===== config.mk =====
export PLATFORM = asap7
export DESIGN_NAME = button_debounce
export DESIGN_NICKNAME = d
export VERILOG_FILES = /design/src/rtl/button_debounce_pkg.sv /design/src/rtl/button_debounce_sync_2ff.sv /design/src/rtl/button_debounce.sv
export SDC_FILE = /design/constraint.sdc
export NUM_CORES = 1
export LEC_CHECK = 0
export BUFFER_PORTS_ARGS = -buffer_cell BUFx2_ASAP7_75t_R
export CAP_MARGIN = 20
export CORE_AREA = 0.5 0.5 4.6 4.8
export CORNER = TC
export CTS_BUF_LIST = BUFx4_ASAP7_75t_R BUFx8_ASAP7_75t_R
export DETAILED_ROUTE_END_ITERATION = 12
export DIE_AREA = 0 0 5.1 5.3
export RECOVER_POWER = 100
export SYNTH_ARGS = -nofsm -noshare
export SYNTH_HDL_FRONTEND = slang
export SYNTH_SLANG_ARGS = --single-unit

===== constraint.sdc =====
# times in ps, capacitances in fF
create_clock -name clk -period 266 [get_ports clk]
set_input_delay 66.5 -clock clk [delete_from_list [all_inputs] [get_ports clk]]
set_output_delay 66.5 -clock clk [all_outputs]
set_load 5 [all_outputs]

===== src/rtl/button_debounce_pkg.sv =====
// Shared types and defaults for the push-button debouncer.
// The state encoding and the counter-width helper are used by button_debounce.
package button_debounce_pkg;

  typedef enum logic [1:0] {
    IDLE         = 2'd0,
    PRESS_WAIT   = 2'd1,
    PRESSED      = 2'd2,
    RELEASE_WAIT = 2'd3
  } db_state_t;

  localparam int DB_CYCLES_DEF     = 16;
  localparam int REPEAT_CYCLES_DEF = 64;

  // Width for a counter that must reach n-1; never below one bit.
  function automatic int cnt_width(input int n);
    return (n < 2) ? 1 : $clog2(n);
  endfunction

endpackage


===== src/rtl/button_debounce_sync_2ff.sv =====
// Two-flop synchroniser bringing the raw button level into the clk domain.
// Both stages clear to 0 on reset, so a button held through reset reads as a fresh press.
module sync_2ff (
  input  logic clk,
  input  logic reset,
  input  logic d,
  output logic q
);

  logic meta;

  always_ff @(posedge clk or posedge reset) begin
    if (reset) begin
      meta <= 1'b0;
      q    <= 1'b0;
    end else begin
      meta <= d;
      q    <= meta;
    end
  end

endmodule


===== src/rtl/button_debounce.sv =====
// Push-button debouncer: synchronised level, debounced level and one press strobe.
// Define DEBOUNCE_AUTOREPEAT_EN to add a repeat strobe every REPEAT_CYCLES while held.
//
// state        | meaning
// IDLE         | button released, waiting for a high sample
// PRESS_WAIT   | high seen, counting stable high samples
// PRESSED      | press accepted, level high
// RELEASE_WAIT | low seen while pressed, counting stable low samples
module button_debounce
  import button_debounce_pkg::*;
#(
  parameter int DB_CYCLES     = DB_CYCLES_DEF,
  parameter int REPEAT_CYCLES = REPEAT_CYCLES_DEF
) (
  input  logic clk,
  input  logic reset,
  input  logic btn_in,
  output logic btn_level,
  output logic btn_pulse
);

  localparam int            CW       = cnt_width(DB_CYCLES);
  localparam logic [CW-1:0] CNT_LAST = CW'(DB_CYCLES - 1);

  if (DB_CYCLES < 2 || DB_CYCLES > 65535) begin : g_bad_db_cycles
    $error("button_debounce: DB_CYCLES must be in 2..65535");
  end
  if (REPEAT_CYCLES < 1) begin : g_bad_repeat_cycles
    $error("button_debounce: REPEAT_CYCLES must be at least 1");
  end

  logic          sync;
  db_state_t     state;
  logic [CW-1:0] cnt;

`ifdef DEBOUNCE_AUTOREPEAT_EN
  localparam int            RW       = cnt_width(REPEAT_CYCLES);
  localparam logic [RW-1:0] RPT_LAST = RW'(REPEAT_CYCLES - 1);
  logic [RW-1:0] rpt_cnt;
`endif

  sync_2ff u_sync (
    .clk   (clk),
    .reset (reset),
    .d     (btn_in),
    .q     (sync)
  );

  always_ff @(posedge clk or posedge reset) begin
    if (reset) begin
      state     <= IDLE;
      cnt       <= '0;
      btn_level <= 1'b0;
      btn_pulse <= 1'b0;
`ifdef DEBOUNCE_AUTOREPEAT_EN
      rpt_cnt   <= '0;
`endif
    end else begin
      btn_pulse <= 1'b0;
      case (state)
        IDLE: begin
          if (sync) begin
            state <= PRESS_WAIT;
            cnt   <= '0;
          end
        end
        PRESS_WAIT: begin
          if (!sync) begin
            state <= IDLE;
            cnt   <= '0;
          end else if (cnt == CNT_LAST) begin
            state     <= PRESSED;
            cnt       <= '0;
            btn_level <= 1'b1;
            btn_pulse <= 1'b1;
`ifdef DEBOUNCE_AUTOREPEAT_EN
            rpt_cnt   <= '0;
`endif
          end else begin
            cnt <= cnt + 1'b1;
          end
        end
        PRESSED: begin
          if (!sync) begin
            state <= RELEASE_WAIT;
            cnt   <= '0;
          end
`ifdef DEBOUNCE_AUTOREPEAT_EN
          else if (rpt_cnt == RPT_LAST) begin
            rpt_cnt   <= '0;
            btn_pulse <= 1'b1;
          end else begin
            rpt_cnt <= rpt_cnt + 1'b1;
          end
`endif
        end
        RELEASE_WAIT: begin
          // A bounce back high resumes the press; the repeat count is kept.
          if (sync) begin
            state <= PRESSED;
            cnt   <= '0;
          end else if (cnt == CNT_LAST) begin
            state     <= IDLE;
            cnt       <= '0;
            btn_level <= 1'b0;
`ifdef DEBOUNCE_AUTOREPEAT_EN
            rpt_cnt   <= '0;
`endif
          end else begin
            cnt <= cnt + 1'b1;
          end
        end
        default: begin
          state     <= IDLE;
          cnt       <= '0;
          btn_level <= 1'b0;
        end
      endcase
    end
  end

endmodule


**Word level (Yosys, flattened, before mapping)**

Cells that the tools add are included.

- Register bits after elaboration: 10
- Input bits: 3
- Output and inout port bits: 2
- Logic and storage cells: 45

- Add/subtract/negate cells: 1
- Equality and inequality tests: 12
- Mux-type cells: 21
- Reductions and logical operators: 5

Operators with widths:

| operator | number |
|---|---|
| two-way mux 4 bit | 5 |
| one-hot mux 4 bit (4 select lines) | 1 |
| two-way mux 2 bit | 6 |
| inequality test 2 bit (second input constant) | 4 |
| one-hot mux 2 bit (4 select lines) | 1 |
| two-way mux 1 bit | 7 |
| AND reduction 5 bit | 1 |
| adder 4 x 1 -> 4 bit (second input constant) | 1 |
| equality test 2 bit (second input constant) | 2 |
| equality test 4 bit (second input constant) | 1 |
| inequality test 2 x 1 -> 1 bit (second input constant) | 2 |
| AND reduction 4 bit | 1 |
| inequality test 3 x 2 -> 1 bit (second input constant) | 1 |
| inequality test 3 bit (second input constant) | 1 |
| equality test 2 x 1 -> 1 bit (second input constant) | 1 |
| logical NOT 2 bit | 1 |
| one-hot mux 1 bit (2 select lines) | 1 |
| AND reduction 2 bit | 1 |
| nonzero test 2 bit | 1 |

**Depth between registers and ports, before layout**

- Word-level depth: 4
- Depth in mapped cells: 3
- Gate-level depth less buffers: 3

**Modules after synthesis**

From an unflattened synthesis, not the netlist that was laid out.

- Cell total of the unflattened synthesis: 55
- Area total of the unflattened synthesis: 7.698 sq um

By module, submodules not included:

| module | instances | cells an instance | area an instance (sq um) | sequential area each (sq um) |
|---|---|---|---|---|
| button_debounce | 1 | 49 | 6.678 | 3.033 |
| sync_2ff | 1 | 6 | 1.021 | 0.758 |

**Worst setup path before layout**

Ideal clock, no wire load.

- Path kind: register to register
- Start point: register cnt[0]
- End point: register btn_pulse
- Setup time: 21.2 ps
- Arrival time: 184.0 ps
- Data required time: 244.8 ps
- Setup slack: 60.7 ps
- Cell stages (with the launch flop): 4
- Buffers on the path: 0
- Period minus slack after synthesis: 205.3 ps
- Cells stage by stage: DFFASRHQNx1 > OR5x1 > INVx1 > AND3x1

- Word-level cells in the longest chain between the ends: 4

Ends and longest elaborated chain:

| element | line | source |
|---|---|---|
| from (decl) | button_debounce.sv:34 | `logic [CW-1:0] cnt;` |
| from (signal assigned) | button_debounce.sv:80 | `cnt <= cnt + 1'b1;` |
| from (signal assigned) | button_debounce.sv:110 | `cnt <= cnt + 1'b1;` |
| equality test 4 bit | button_debounce.sv:71 | `end else if (cnt == CNT_LAST) begin` |
| two-way mux 1 bit | button_debounce.sv:71 |  |
| two-way mux 1 bit | button_debounce.sv:68 | `if (!sync) begin` |
| two-way mux 1 bit | button_debounce.sv:60 | `case (state)` |
| to (signal assigned) | button_debounce.sv:54 | `btn_pulse <= 1'b0;` |
| to (signal assigned) | button_debounce.sv:59 | `btn_pulse <= 1'b0;` |
| to (signal assigned) | button_debounce.sv:75 | `btn_pulse <= 1'b1;` |
| to (decl) | button_debounce.sv:19 | `output logic btn_pulse` |

No other way between the ends.
A chain may end at the register's enable or synchronous reset.

**Final worst setup path**

- Start point: register btn_level
- End point: output port btn_level

RTL lines:

| element | line | source |
|---|---|---|
| from (decl) | button_debounce.sv:18 | `output logic btn_level,` |
| from (signal assigned) | button_debounce.sv:53 | `btn_level <= 1'b0;` |
| from (signal assigned) | button_debounce.sv:74 | `btn_level <= 1'b1;` |
| from (signal assigned) | button_debounce.sv:105 | `btn_level <= 1'b0;` |

No word-level cell between the ends.

==> summary.txt <==
Clock tree
  • Setup Buffers After CTS: 0
  • Num CTS Buffers: 3
  • Clock transition at the registers of the reported paths: approximately 15 ps
  • Gates resized, CTS repair: 0
  • CTS tree: built
  • Post-CTS Hold Buffers: 0
  • CTS Buffer Depth: 2
  • CTS root buf: BUFx4
  • H-tree depth: 1
  • TritonCTS Sinks: 10
  • Clock Latency Late Sink: around 47 ps

Worst setup path
  • Worst path arrival time: between 150 and 200 ps
  • Slowest CP cell: DFFASRHQNx1
  • CP cell instances: INVx1 -> BUFx2
  • R2R Setup Slk: between 50 and 60 ps
  • FF-to-FF End: btn_pulse$_DFF_PP0_
  • R2R depth: 3
  • CP top delay family: flip-flops
  • Startpoint types: flop
  • CP Max Fanout: 2
  • Crit path required time: 200 ps
  • CP Class: flop to output pin
  • Critical Path End Type: output pin
  • Worst Path Buf+Inv: 2
  • Reg2reg start: cnt[0]$_DFFE_PP0P_
  • CP peak stage delay: 64 ps

Layout
  • Antenna fix cells: 0
  • Final nets: between 60 and 70
  • Fillers: just over 80
  • Ratio of cells with drive above 1 in the final layout: 25.42%
  • Layout Cells excl Fill: 89
  • Layout area overhead: 30.90%

Detailed routing
  • Via count: between 300 and 400
  • Vias per cell: around 4.4
  • Final WL: between 70 and 80 um
  • DRC: 0
  • Wire per inst: ~0.9 um
  • Number of iterations in the first detailed-routing pass: 1
  • DRT iter0 DRCs: 0
  • ANT nets after route: 0

STA
  • RSZ-0062 raised after global routing: false
  • Pins Over Slew Limit: 0
  • Slew headroom: roughly three quarters
  • Setup TNS Final: 0 ps
  • Highest clock rate: 4436 MHz
  • Period minus WS final: around 230 ps
  • Setup violators final: 0
  • Tightest Pin Transition: slightly below 80 ps
  • Final period util: 84.75%
  • Worst Clk Skew: roughly 1.6 ps
  • Final hold viol count: 0

Pwr
  • Seq pwr share: about 37%
  • Cell internal pwr: between 0.00006 and 0.00007 W
  • Worst VDD drop: around 2000 uV
  • Total Power: 0.00008705 W
  • NetSw: between 0.00002 and 0.000025 W
  • Lkg Pwr: between 5 and 6 nW
  • P per Cell Area: around 10000 nW/um2
  • Switching share of power: 24.38%
  • Proportion of power drawn by combinational gates: around 8.0%
  • Clock power share: between 50% and 60%

Die
  • Initial Util: 40.27%
  • Die height: between 5 and 6 um
  • Die area: approximately 27 um2
  • Die width: approximately 5.1 um
  • Num ports: 5
  • # rows: 15
  • Core area: 16.40 um2

Worst hold path
  • Worst hold start: btn_in
  • Min-delay worst type: input pin to flop
  • Worst Hold End: u_sync.meta$_DFF_PP0_
  • Cell depth of the worst hold path: 1

Yosys
  • Synthesis-stage register bit count: 10
  • Dominant cell type by area after synthesis: DFFASRHQNx1
  • Ys async rst share: 100.0%
  • Syn_area_per_cell: about 0.16 um2
  • Synth cell count leaders: DFFASRHQNx1 (10), INVx1 (10), XNOR2x2 (3)
  • Synth Warn #: 1
  • Synth Instances: 42
  • Syn Std Cell Area: about 6.6 um2
  • Synth unique cells: 17
  • Synth top area share: between 50% and 60%
  • Seq/Total Area, Yosys: approximately 57%
  • Synth Flop Type: DFFASRHQNx1
  • Synth top area cells: DFFASRHQNx1 (57%), XNOR2x2 (7.3%), INVx1 (6.6%)

Job
  • Maxcap violations: 0

Global routing
  • Total global routing overflow: 0
  • Vias in the first global route: around 340
  • GRT Resource Usage Total: around 4.7%
  • First-pass GRT wire length: approximately 130 um
  • Largest net degree at the start of global routing: 11

Run status
  • Outcome: finished clean

Placement
  • Gpl congestion: approximately 0.49
  • Dpl hpwl: between 60 and 70 um
  • Cell count after placement: 85
  • Buffers on Ports: 4
[through the flow]
stage                     hold WS [ps]  instance area (um2)  utilization (%)  worst slack, ps
after floorplan                  46.63                6.998                -            60.72
after global placement           48.78                8.165            49.78            54.69
after detailed placement         48.66                8.165            49.78            52.54
after CTS                        19.67                8.646            52.71            39.94
after global routing             18.49                8.646            52.71            34.09
final                            19.79                8.646            52.71            40.57
[placed cells by master (no fill, tap or decap)]
cell,n
INVx1,10
BUFx2,4
OR3x1,1
TIEHIx1,10
OA21x2,2
AND2x2,1
DFFASRHQNx1,10
BUFx8,1
XNOR2x2,3
NOR2x1,2
AND3x1,2
BUFx4,3
AO21x2,1
AO32x1,1
NOR3x1,1
AO21x1,2
NAND2x1,1
OR5x1,1
AO22x1,1
OAI21x1,2
[power by group through the flow]
stage	sequential, W	combinational (W)	clock, W
after floorplan	0.0000327	0.00000603	0
after global placement	0.0000329	0.00000699	0
after detailed placement	0.0000329	0.00000698	0
after CTS	0.0000323	0.00000698	0.0000483
after global routing	0.0000324	0.00000735	0.0000499
final	0.0000323	0.00000696	0.0000478
[kinds of logic after synthesis]
kind of cell	count (synthesis)	share of synthesized area, %
XOR/XNOR	3	7.285
AO/OA/AOI/OAI	9	14.57
other	1	0.6623
buffers and inverters	10	6.623
flip-flops	10	57.40
AND/OR/NAND/NOR	9	13.47
[worst reg2reg max path, delay by kind of cell (launching register included)]
kind / cells / stage delay, ps
simple gates: 2 / 97
flops: 1 / 78
buf+inv: 1 / 22
[area by class of cell]
| type | count | area (um2) | area share [%] |
|---|---|---|---|
| Multi-Input combinational cell | 21 | 2.333 | 26.98 |
| Sequential cell | 10 | 3.791 | 43.84 |
| Tap cell | 30 | 0.8748 | 10.12 |
| Tie cell | 10 | 0.4374 | 5.059 |
| Clock buffer | 4 | 0.4811 | 5.565 |
| Inverter | 10 | 0.4374 | 5.059 |
| Timing Repair Buffer | 4 | 0.2916 | 3.373 |
[sequential cells by signal (all words and copies together) (netlist names)]
register	flops
u_sync.q	1
u_sync.meta	1
state	2
btn_level	1
cnt	4
btn_pulse	1
[worst max path at each step]
stage / startpoint / endpoint / slack [ps] / cells after the start
finish: btn_level$_DFFE_PP0P_ / btn_level / 41 / 2
floorplan: cnt[0]$_DFFE_PP0P_ / btn_pulse$_DFF_PP0_ / 61 / 3
CTS: btn_level$_DFFE_PP0P_ / btn_level / 40 / 2
detailed placement: cnt[0]$_DFFE_PP0P_ / btn_pulse$_DFF_PP0_ / 53 / 3
global route: btn_level$_DFFE_PP0P_ / btn_level / 34 / 2
global placement: cnt[0]$_DFFE_PP0P_ / btn_pulse$_DFF_PP0_ / 55 / 3
[metal layers]
layer  track usage, %  vias up  wire length, um  part of all wire [%]
M3              6.732       24               36                    46
M4              2.124        6                7                   8.9
M5              5.158        0                5                   6.3
M6                  0        0                0                     0
M2              10.27      208               29                    37
M1                  -      157                -                     -
M7                  0        -                0                     0
Note: power is estimated with default switching activity, not from simulation.
